[config.mk]
export PLATFORM = asap7
export DESIGN_NAME = brick_ram_arbiter
export DESIGN_NICKNAME = d
export VERILOG_FILES = /design/src/rtl/brick_ram_arbiter.sv
export SDC_FILE = /design/constraint.sdc
export NUM_CORES = 1
export LEC_CHECK = 0
export ABC_AREA = 1
export ABC_CLOCK_PERIOD_IN_PS = 294
export BUFFER_PORTS_ARGS = -buffer_cell BUFx2_ASAP7_75t_R
export CORE_MARGIN = 0.5
export CORE_UTILIZATION = 40
export CORNER = BC
export DETAILED_ROUTE_END_ITERATION = 6
export HOLD_SLACK_MARGIN = 5.0
export PLACE_DENSITY = 0.68
export REMOVE_ABC_BUFFERS = 1
export SYNTH_ARGS = -nofsm -noshare
export SYNTH_HDL_FRONTEND = slang
export SYNTH_SLANG_ARGS = --single-unit
[constraint.sdc]
# times in ps, capacitances in fF
create_clock -name clk -period 294 [get_ports clk]
set_clock_uncertainty 10 [all_clocks]
set_input_delay 44.1 -clock clk [delete_from_list [all_inputs] [get_ports clk]]
set_output_delay 44.1 -clock clk [all_outputs]
set_load 10 [all_outputs]
[src/rtl/brick_ram_arbiter.sv]
// Arbiter/sequencer for the single-port brick health RAM: loader writes,
// hit read-modify-write decrements with redraw requests, and health queries.
module brick_ram_arbiter #(
    parameter int unsigned BRICK_NUM = 40,
    parameter int unsigned ADDR_W    = 10
) (
    input  logic              clk,
    input  logic              reset,
    input  logic              ld_req,
    input  logic [ADDR_W-1:0] ld_addr,
    input  logic [1:0]        ld_health,
    output logic              ld_ack,
    input  logic              hit_req,
    input  logic [ADDR_W-1:0] hit_addr,
    output logic              hit_ack,
    output logic [1:0]        hit_health,
    input  logic              q_req,
    input  logic [ADDR_W-1:0] q_addr,
    output logic              q_ack,
    output logic [1:0]        q_health,
    output logic [ADDR_W-1:0] ram_addr,
    output logic [1:0]        ram_wdata,
    output logic              ram_we,
    input  logic [1:0]        ram_rdata,
    output logic              rd_req,
    output logic [ADDR_W-1:0] rd_addr,
    output logic [1:0]        rd_health,
    input  logic              rd_done,
    output logic              busy
);

    localparam logic [ADDR_W-1:0] ADDR_LIMIT = ADDR_W'(BRICK_NUM);

    typedef enum logic [2:0] {
        IDLE, LOAD_WR, HIT_RD, HIT_WAIT, HIT_WR, DRAW_REQ, Q_RD, Q_WAIT
    } state_t;

    state_t            state, nxt;
    logic [ADDR_W-1:0] addr_q, addr_n;
    logic [1:0]        wr_health_q, wr_health_n;
    logic              oor_q, oor_n;
    logic [1:0]        old_q, old_n;
    logic [1:0]        hit_health_n;
    logic [ADDR_W-1:0] rd_addr_n;
    logic [1:0]        rd_health_n;
    logic [1:0]        q_hold, q_hold_n;
    logic [1:0]        q_rd_c;
    logic [ADDR_W-1:0] ram_addr_n;
    logic [1:0]        ram_wdata_n;
    logic              ram_we_n;

    // Query result: RAM data arrives in Q_WAIT, so it is forwarded while acked and held after
    assign q_rd_c   = oor_q ? 2'd0 : ram_rdata;
    assign q_health = q_ack ? q_rd_c : q_hold;

    // Next-state, operand latching and next-cycle output decode
    always_comb begin
        nxt          = state;
        addr_n       = addr_q;
        wr_health_n  = wr_health_q;
        oor_n        = oor_q;
        old_n        = old_q;
        hit_health_n = hit_health;
        rd_addr_n    = rd_addr;
        rd_health_n  = rd_health;
        q_hold_n     = q_hold;
        ram_addr_n   = '0;
        ram_wdata_n  = 2'd0;
        ram_we_n     = 1'b0;

        case (state)
            IDLE: begin
                if (ld_req) begin
                    nxt         = LOAD_WR;
                    addr_n      = ld_addr;
                    wr_health_n = ld_health;
                    oor_n       = (ld_addr >= ADDR_LIMIT);
                end else if (hit_req) begin
                    nxt    = HIT_RD;
                    addr_n = hit_addr;
                    oor_n  = (hit_addr >= ADDR_LIMIT);
                end else if (q_req) begin
                    nxt    = Q_RD;
                    addr_n = q_addr;
                    oor_n  = (q_addr >= ADDR_LIMIT);
                end
            end
            LOAD_WR:  nxt = IDLE;
            HIT_RD:   nxt = HIT_WAIT;
            HIT_WAIT: begin
                // Out-of-range bricks read as dead so they never write or redraw
                old_n        = oor_q ? 2'd0 : ram_rdata;
                hit_health_n = (old_n == 2'd0) ? 2'd0 : old_n - 2'd1;
                nxt          = HIT_WR;
            end
            HIT_WR: begin
                if (old_q != 2'd0) begin
                    nxt         = DRAW_REQ;
                    rd_addr_n   = addr_q;
                    rd_health_n = old_q - 2'd1;
                end else begin
                    nxt = IDLE;
                end
            end
            DRAW_REQ: if (rd_done) nxt = IDLE;
            Q_RD:     nxt = Q_WAIT;
            Q_WAIT: begin
                q_hold_n = q_rd_c;
                nxt      = IDLE;
            end
            default:  nxt = IDLE;
        endcase

        case (nxt)
            LOAD_WR: begin
                ram_addr_n  = addr_n;
                ram_wdata_n = wr_health_n;
                ram_we_n    = !oor_n;
            end
            HIT_RD, Q_RD: ram_addr_n = addr_n;
            HIT_WR: begin
                ram_addr_n  = addr_n;
                ram_wdata_n = hit_health_n;
                ram_we_n    = (old_n != 2'd0);
            end
            default: ;
        endcase
    end

    // State, operand and output registers with synchronous reset
    always_ff @(posedge clk) begin
        if (reset) begin
            state       <= IDLE;
            addr_q      <= '0;
            wr_health_q <= 2'd0;
            oor_q       <= 1'b0;
            old_q       <= 2'd0;
            hit_health  <= 2'd0;
            rd_addr     <= '0;
            rd_health   <= 2'd0;
            q_hold      <= 2'd0;
            ram_addr    <= '0;
            ram_wdata   <= 2'd0;
            ram_we      <= 1'b0;
            ld_ack      <= 1'b0;
            hit_ack     <= 1'b0;
            q_ack       <= 1'b0;
            rd_req      <= 1'b0;
            busy        <= 1'b0;
        end else begin
            state       <= nxt;
            addr_q      <= addr_n;
            wr_health_q <= wr_health_n;
            oor_q       <= oor_n;
            old_q       <= old_n;
            hit_health  <= hit_health_n;
            rd_addr     <= rd_addr_n;
            rd_health   <= rd_health_n;
            q_hold      <= q_hold_n;
            ram_addr    <= ram_addr_n;
            ram_wdata   <= ram_wdata_n;
            ram_we      <= ram_we_n;
            ld_ack      <= (nxt == LOAD_WR);
            hit_ack     <= (nxt == HIT_WR);
            q_ack       <= (nxt == Q_WAIT);
            rd_req      <= (nxt == DRAW_REQ);
            busy        <= (nxt != IDLE);
        end
    end

endmodule

==> impl_metrics.tcl, run 1 <==
set metrics [dict create \
    endpoint_kind "flop" \
    p_clk_share_pct 22.7 \
    die_w_um 10.9 \
    reg2reg_depth 6 \
    hold_depth 4 \
    max_slew_margin_pct 79.0 \
    clockBufferDepth 2 \
    grt_pass1_vias 2863 \
    first_pass_iters 3 \
    syn_to_final_growth_pct 18.9 \
    cts_tree "built" \
    grt_pass1_wl_um 1240 \
    hold_viol 0 \
    routed_wl_um 740 \
    synthTopCellsByArea "DFFHQNx1, NOR2x1, INVx1" \
    holdPathEnd "ram_wdata[1]" \
    finalSetupViolCount 0 \
    swShare_pct 35.3 \
    wl_per_cell_um 1.57 \
    max_freq_mhz 4250 \
    crit_arrival_ps 256 \
    worstSetupStartpointType "flop" \
    dieArea_sq_um 119 \
    drtIter0Drc 35 \
    finalCritPeriodShare_pct 80.1 \
    htreeDepth 2 \
    cts_root_buffer "BUFx2" \
    critPathRequiredTime_ps 315 \
    ir_worst_vdd_uv 3330 \
    fin_hold_ws_ps 14.0 \
    mostFrequentLayoutCells "BUFx2, INVx1, NOR2x1" \
    dieHeight_um 10.9 \
    p_per_area_nw_per_um2 13400 \
    final_net_count 439 \
    path_class "reg2reg" \
    wl_m2_um 315 \
    p_sw_mw 0.221 \
    netlist_area_sq_um 39.2 \
    ys_ff_latch 50 \
    syn-instance-count 326 \
    r2r_start "state[1]" \
    setup_tns_ps 0 \
    io_pins 74 \
    drc 0 \
    leakagePower_nw 26.9 \
    ys_async_sr_fraction_pct 0 \
    synth_cell_types 25 \
    clk_pin_slew_ps 33 \
    combinationalPowerShare_pct 30.0 \
    clock_latency_ps 43 \
    rows 36 \
    grt.total_usage_pct 7.99 \
    ys.flop_type "DFFHQNx1" \
    worst_pin_slew_ps 67.3 \
    path_max_fanout 8 \
    finalPower_mw 0.626 \
    vias 2754 \
    vias_per_cell 5.83 \
    drv_cap 0 \
    cts-buffers-inserted 5 \
    dp_hpwl_um 588 \
    wl_m3_um 354 \
    synth_top_area_share_pct 37.2 \
    yosysSeqAreaShare_pct 37.2 \
    synth_area_per_cell_sq_um 0.120 \
    pwr-share-seq_pct 47.3 \
    drv_slew 0 \
    r2r_setup_slack_ps 59 \
    port_buffers 73 \
    clock_sink_count 50 \
    r2r_end "busy" \
    antenna_left 0 \
    rsz0062_at_grt "false" \
    core_area_sq_um 95.5 \
    yosysTopAreaCell "DFFHQNx1" \
    min_path_type "in2reg" \
    gp_congestion 0.532 \
    hp-start "ram_rdata[1]" \
    layout_commonest_cell "BUFx2" \
    start_util_pct 41.0 \
    diodes 0 \
    ys_warn_count 1 \
    min_period_ps 235 \
    grt_overflow 0 \
    outcome "completed" \
    post-cts-setup-buffers 0 \
    grt_start_max_net_pins 24 \
    p_int_mw 0.405 \
    route.m4.wl_um 50 \
    layout-drive-gt1-share_pct 34.0 \
]
==> power groups by stage <==
stage,registers [mW],clock network (mW),logic (mW)
after floorplan,0.304,0,0.145
after global placement,0.307,0,0.187
after detailed placement,0.306,0,0.188
after CTS,0.296,0.143,0.189
after global routing,0.298,0.151,0.196
final,0.297,0.142,0.188
==> area by class of cell <==
class,instances,area (sq um)
fill,522,48.9
timing repair buffer,81,6.05
inverter,63,2.78
multi-input combinational,198,20.3
tap,72,2.10
clock buffer,8,0.787
sequential,50,14.6
==> worst max path at each step <==
stage | startpoint | to | slack (ps)
floorplan | state[1] | addr_q[3] | 24
global placement | state[1] | addr_q[1] | 66
detailed placement | state[1] | addr_q[1] | 61
CTS | state[1] | addr_q[1] | 60
global route | state[0] | addr_q[0] | 49
finish | state[1] | busy | 59
==> logic make-up (layout without fill, tap and decap cells) <==
group,count (synthesis),count (layout),share of synthesized area (%)
buf+inv,78,152,11.0
compound gates,83,83,23.8
simple gates,115,115,28.0
flops,50,50,37.2
==> per-stage QoR <==
stage / setup slack [ps] / cells / cell area [sq um] / util [%]
after floorplan: 24.3 / 311 / 37.7 / -
after global placement: 65.5 / 462 / 45.7 / 47.8
after detailed placement: 61.4 / 462 / 45.7 / 47.8
after CTS: 60.4 / 472 / 46.6 / 48.8
after global routing: 48.9 / 472 / 46.6 / 48.8
final: 58.6 / 472 / 46.6 / 48.8
==> worst max-delay path, stage by stage (launching register included) <==
cell      delay [ps]
DFFHQNx1          62
AND3x1            46
NAND2x1           36
BUFx3             29
OAI21x1           14
NOR2x1            16
AOI21x1            9
==> Yosys cell counts (2+ instances only) <==
library cell / count
NOR2x2: 12
AOI21x1: 21
DFFHQNx1: 50
AOI211x1: 10
AO21x1: 23
AND3x1: 11
OA21x2: 21
AND2x2: 8
BUFx6f: 2
BUFx2: 9
NOR2x1: 58
BUFx4f: 2
OAI21x1: 6
INVx1: 61
NAND2x1: 21
INVx2: 2
==> metal layers <==
metal | up-vias | part of all wire (%) | global-route usage, %
M3 | 141 | 48 | 15.9
M5 | 0 | 2.7 | 1.94
M7 | - | 0 | 0
M1 | 1155 | - | -
M4 | 33 | 6.8 | 2.55
M6 | 0 | 0 | 0
M2 | 1425 | 43 | 18.3
==> registers in the layout, summed over array words and instances (netlist names), 2 cells and up <==
register    cells
ram_addr       10
ram_wdata       2
rd_addr        10
addr_q         10
hit_health      2
old_q           2
q_hold          2
rd_health       2
state           3
==> timing repair <==
item	CTS	global route
gates resized for setup	0	0
hold buffers	2	0
endpoints found under the hold margin	2	0
(Power assumes the default switching activity.)
==> run 2: changes to the inputs <==
--- a/config.mk
+++ b/config.mk
@@ -5,8 +5,8 @@
 export SDC_FILE = /design/constraint.sdc
 export NUM_CORES = 1
 export LEC_CHECK = 0
-export ABC_AREA = 1
-export ABC_CLOCK_PERIOD_IN_PS = 294
+export ABC_AREA = 0
+export ABC_CLOCK_PERIOD_IN_PS = 222
 export BUFFER_PORTS_ARGS = -buffer_cell BUFx2_ASAP7_75t_R
 export CORE_MARGIN = 0.5
 export CORE_UTILIZATION = 40
==> constraint.sdc (replaced) <==
# times in ps, capacitances in fF
create_clock -name clk -period 222 [get_ports clk]
set_clock_uncertainty 10 [all_clocks]
set_input_delay 33.3 -clock clk [delete_from_list [all_inputs] [get_ports clk]]
set_output_delay 33.3 -clock clk [all_outputs]
set_load 10 [all_outputs]
==> run 2 against run 1 <==
Critical path depth shrank 2. Clock power up 14%. Combinational power is 27% higher. Highest routed layer unchanged.
==> impl_metrics.tcl, run 2 <==
set metrics [dict create \
    syn-instance-count 298 \
    max_freq_mhz 4640 \
    wl_per_cell_um 1.66 \
    dpl.cell_count 432 \
    synthTopCellsByArea "DFFHQNx1, OA211x2, NAND2x1" \
    cts_root_buffer "BUFx2" \
    yosysMostFrequentCell "DFFHQNx1" \
    clock_latency_ps 43 \
    min_period_ps 215 \
    port_buffers 73 \
    cts_tree "built" \
    r2r_start "state[0]" \
    synth_cell_types 27 \
    syn_to_final_growth_pct 18.7 \
    finalSetupViolCount 0 \
    path_class "reg2out" \
    grt_overflow 0 \
    diodes 0 \
    leakagePower_nw 26.9 \
    place_ws_ps 23.0 \
    ir_worst_vdd_uv 4070 \
    drv_cap 0 \
    max_slew_margin_pct 75.2 \
    grt.total_usage_pct 7.96 \
    routed_wl_um 732 \
    hold_viol 0 \
    path_max_fanout 7 \
    crit_chain "AND2x2 -> NAND2x1 -> OAI21x1 -> BUFx2" \
    dieArea_sq_um 114 \
    outcome "completed" \
    antenna_left 0 \
    vias 2832 \
    layout-drive-gt1-share_pct 43.8 \
    netlist_area_sq_um 37.3 \
    yosysSeqAreaShare_pct 39.1 \
    setup_tns_ps 0 \
    top_regs "addr_q: 10 flops, ram_addr: 10 flops, rd_addr: 10 flops" \
    drc 0 \
    finalCritPeriodShare_pct 97.0 \
    die_w_um 10.7 \
    clk_pin_slew_ps 36 \
    vias_per_cell 6.41 \
    io_pins 74 \
    final_net_count 411 \
    layout_commonest_cell "BUFx2" \
    p_per_area_nw_per_um2 18200 \
    ys_async_sr_fraction_pct 0 \
    final_cells 442 \
    endpoint_kind "primary output" \
    finalPower_mw 0.805 \
    critPathLaunch "oor_q" \
    clock_sink_count 50 \
    fin_hold_ws_ps 9.19 \
    cp_slowest_stage_delay_ps 58 \
    fin_ws_ps 6.66 \
    post-route-util_pct 48.7 \
    core_area_sq_um 90.8 \
    worst_pin_slew_ps 79.2 \
    grt_start_max_net_pins 30 \
    cp_slowest_cell "DFFHQNx2" \
    start_util_pct 41.1 \
    synth_area_per_cell_sq_um 0.125 \
    dp_hpwl_um 559 \
    mostFrequentLayoutCells "BUFx2, DFFHQNx1, INVx1" \
    clockBufferDepth 2 \
    rsz0062_at_grt "false" \
    worstSetupStartpointType "flop" \
    synth_top_area_share_pct 39.1 \
    hp-start "reset" \
    min_path_type "in2reg" \
    grt_pass1_vias 2638 \
    yosysTopAreaCell "DFFHQNx1" \
    critPathRequiredTime_ps 179 \
    ys_ff_latch 50 \
    dieHeight_um 10.7 \
    drv_slew 0 \
    gp_congestion 0.535 \
    htreeDepth 2 \
    post-cts-setup-buffers 0 \
    placed_cell_area_sq_um 43.5 \
    first_pass_iters 3 \
    rows 35 \
    grt_pass1_wl_um 1150 \
    ys.flop_type "DFFHQNx1" \
    drtIter0Drc 93 \
    design_area_sq_um 44.3 \
    ys_warn_count 1 \
    crit_arrival_ps 172 \
    cts-buffers-inserted 5 \
    synth_common_cells "DFFHQNx1, INVx1, OA211x2" \
]
[run 2: power by group]
group,leakage (nW),internal [mW],switching [mW]
Combinational,18.3,0.0973,0.140
Clock,0.402,0.0472,0.115
Sequential,8.19,0.379,0.0265
Total,26.9,0.524,0.282
[run 2: worst paths after layout]
| kind | endpoint | slack [ps] | cells past startpoint |
|---|---|---|---|
| setup / recovery | q_health[0] | 7 | 4 |
| hold / removal | rd_health[1] | 9 | 3 |
| setup reg to reg | addr_q[4] | 10 | 6 |
| hold reg to reg | q_hold[1] | 37 | 2 |
[run 2: routing by layer]
| layer | routed length [um] | up-vias | global-route usage (%) |
|---|---|---|---|
| M1 | - | 1150 | - |
| M3 | 335 | 174 | 15.5 |
| M2 | 302 | 1458 | 18.6 |
| M6 | 0 | 0 | 0 |
| M5 | 28 | 0 | 2.13 |
| M4 | 66 | 50 | 2.60 |
| M7 | 0 | - | 0 |
[run 2: critical path, delay by kind of cell, from the launching register on]
kind | cells | cell delay (ps)
buffers and inverters | 1 | 26
AO/OA/AOI/OAI | 1 | 9
AND/OR/NAND/NOR | 2 | 36
flip-flops | 1 | 58
[run 2: cells by family after synthesis]
logic type / count (synthesis) / synth area share (%)
compound gates: 86 / 27.1
buf+inv: 73 / 12.3
flops: 50 / 39.1
simple gates: 89 / 21.5
[run 2: layout make-up]
class	instances	area [sq um]
multi-input cells	175	18.1
fillers	497	46.6
flip-flops and latches	50	14.6
repair buffers	85	6.40
clock buffers	6	0.481
well taps	70	2.04
inverters	54	2.49
clock inverters	2	0.146
[run 2: repair_timing]
action                                  in CTS  in global routing
endpoints found under the setup margin       0                  1
hold buffers                                 2                  0
endpoints found under the hold margin        2                  0
gates resized for setup                      0                  1
==> run 3: changes to the inputs <==
--- a/config.mk
+++ b/config.mk
@@ -12,7 +12,7 @@
 export CORE_UTILIZATION = 40
 export CORNER = BC
 export DETAILED_ROUTE_END_ITERATION = 6
-export HOLD_SLACK_MARGIN = 5.0
+export HOLD_SLACK_MARGIN = 12.0
 export PLACE_DENSITY = 0.68
 export REMOVE_ABC_BUFFERS = 1
 export SYNTH_ARGS = -nofsm -noshare
==> run 3 against run 2 <==
Via count grew 2.3%. Core utilization grew 1.0 points. Largest power group unchanged. Clock power is essentially flat. Highest routed layer unchanged. Design area grew 2.1%.
==> impl_metrics.tcl, run 3 (synthesis results as in run 2) <==
set metrics [dict create \
    gp_congestion 0.535 \
    drtIter0Drc 80 \
    grt.total_usage_pct 8.05 \
    critPathRequiredTime_ps 179 \
    p_per_area_nw_per_um2 17900 \
    min_path_type "in2reg" \
    finalCritPeriodShare_pct 96.9 \
    grt_pass1_vias 2693 \
    r2r_end "addr_q[4]" \
    hp-start "ld_addr[4]" \
    ff_latch_area_sq_um 14.6 \
    cts_tree "built" \
    grt_start_max_net_pins 30 \
    max_slew_margin_pct 75.4 \
    drv_slew 0 \
    outcome "completed" \
    holdPathEnd "ram_addr[4]" \
    drv_cap 0 \
    path_max_fanout 7 \
    dp_hpwl_um 559 \
    core_area_sq_um 90.8 \
    layout-drive-gt1-share_pct 45.7 \
    routed_wl_um 738 \
    hold_depth 4 \
    max_freq_mhz 4650 \
    wl_per_cell_um 1.62 \
    final_net_count 424 \
    clockBufferDepth 2 \
    start_util_pct 41.1 \
    path_class "reg2out" \
    leakagePower_nw 27.5 \
    fill_cells 505 \
    io_pins 74 \
    vias_per_cell 6.37 \
    drc 0 \
    dieHeight_um 10.7 \
    clk_pin_slew_ps 35 \
    grt_pass1_wl_um 1170 \
    post-cts-setup-buffers 0 \
    mostFrequentLayoutCells "BUFx2, DFFHQNx1, INVx1" \
    worstSetupStartpointType "flop" \
    dieArea_sq_um 114 \
    r2r_start "state[0]" \
    r2r_setup_slack_ps 12 \
    clock_latency_ps 44 \
    finalSetupViolCount 0 \
    grt_overflow 0 \
    hold_viol 0 \
    top_regs "addr_q: 10 flops, ram_addr: 10 flops, rd_addr: 10 flops" \
    layout_commonest_cell "BUFx2" \
    port_buffers 73 \
    clock_sink_count 50 \
    cts-buffers-inserted 5 \
    reg2reg_depth 6 \
    min_period_ps 215 \
    htreeDepth 2 \
    setup_tns_ps 0 \
    vias 2898 \
    fin_ws_ps 6.79 \
    diodes 0 \
    crit_arrival_ps 172 \
    place_ws_ps 23.0 \
    ir_worst_vdd_uv 4070 \
    syn_to_final_growth_pct 21.2 \
    die_w_um 10.7 \
    rows 35 \
    rsz0062_at_grt "false" \
    antenna_left 0 \
    worst_pin_slew_ps 78.6 \
    multiInputGateArea_sq_um 18.1 \
    first_pass_iters 4 \
    endpoint_kind "primary output" \
    cts_root_buffer "BUFx2" \
]
==> run 3: power by group <==
part           internal (mW)  switching, mW  leakage (nW)
sequential             0.379         0.0264          8.19
clock                 0.0472          0.114         0.402
combinational          0.101          0.142          18.9
==> run 3: layout make-up <==
| class | count | share of cell area (%) |
|---|---|---|
| inverters | 54 | 5.51 |
| repair buffers | 98 | 16.2 |
| flip-flops and latches | 50 | 32.3 |
| well taps | 70 | 4.51 |
| multi-input cells | 175 | 40.1 |
| clock inverters | 2 | 0.322 |
| clock buffers | 6 | 1.06 |
==> run 3: repair_timing <==
item                       4_1_cts  5_1_grt
setup endpoints to repair        0        1
hold endpoints to repair        18        1
gates resized for setup          0        1
hold buffers                    14        1
==> run 3: worst max-delay path: stages, from the launching register on <==
cell	delay [ps]
DFFHQNx2	58
AND2x2	25
NAND2x1	11
OAI21x1	9
BUFx2	26
==> run 3: through the flow <==
step	cells	hold WS (ps)	utilization (%)	cell area (sq um)	power (mW)
4_1_cts	454	12.1	49.7	45.1	0.810
6_report	455	12.3	49.8	45.2	0.810
2_1_floorplan	279	19.6	-	35.2	0.590
5_1_grt	455	12.2	49.8	45.2	0.831
3_3_place_gp	432	34.7	47.9	43.5	0.653
3_5_place_dp	432	35.9	47.9	43.5	0.654
==> run 3: worst max path at each step <==
stage | slack (ps) | startpoint | end | cells after the start
detailed placement | 23 | state[0] | addr_q[3] | 6
global placement | 27 | state[0] | addr_q[4] | 6
global route | 0.2 | oor_q | q_health[0] | 4
floorplan | 9 | state[1] | addr_q[3] | 5
finish | 7 | oor_q | q_health[0] | 4
CTS | 3 | oor_q | q_health[0] | 4
==> run 3: per-layer routing <==
metal / wire length, um / track usage, % / share of wire [%] / up-vias
M6: 0 / 0 / 0 / 0
M4: 69 / 2.57 / 9.3 / 50
M5: 30 / 2.28 / 4.1 / 0
M2: 299 / 18.7 / 41 / 1489
M3: 337 / 15.7 / 46 / 183
M1: - / - / - / 1176
M7: 0 / 0 / 0 / -
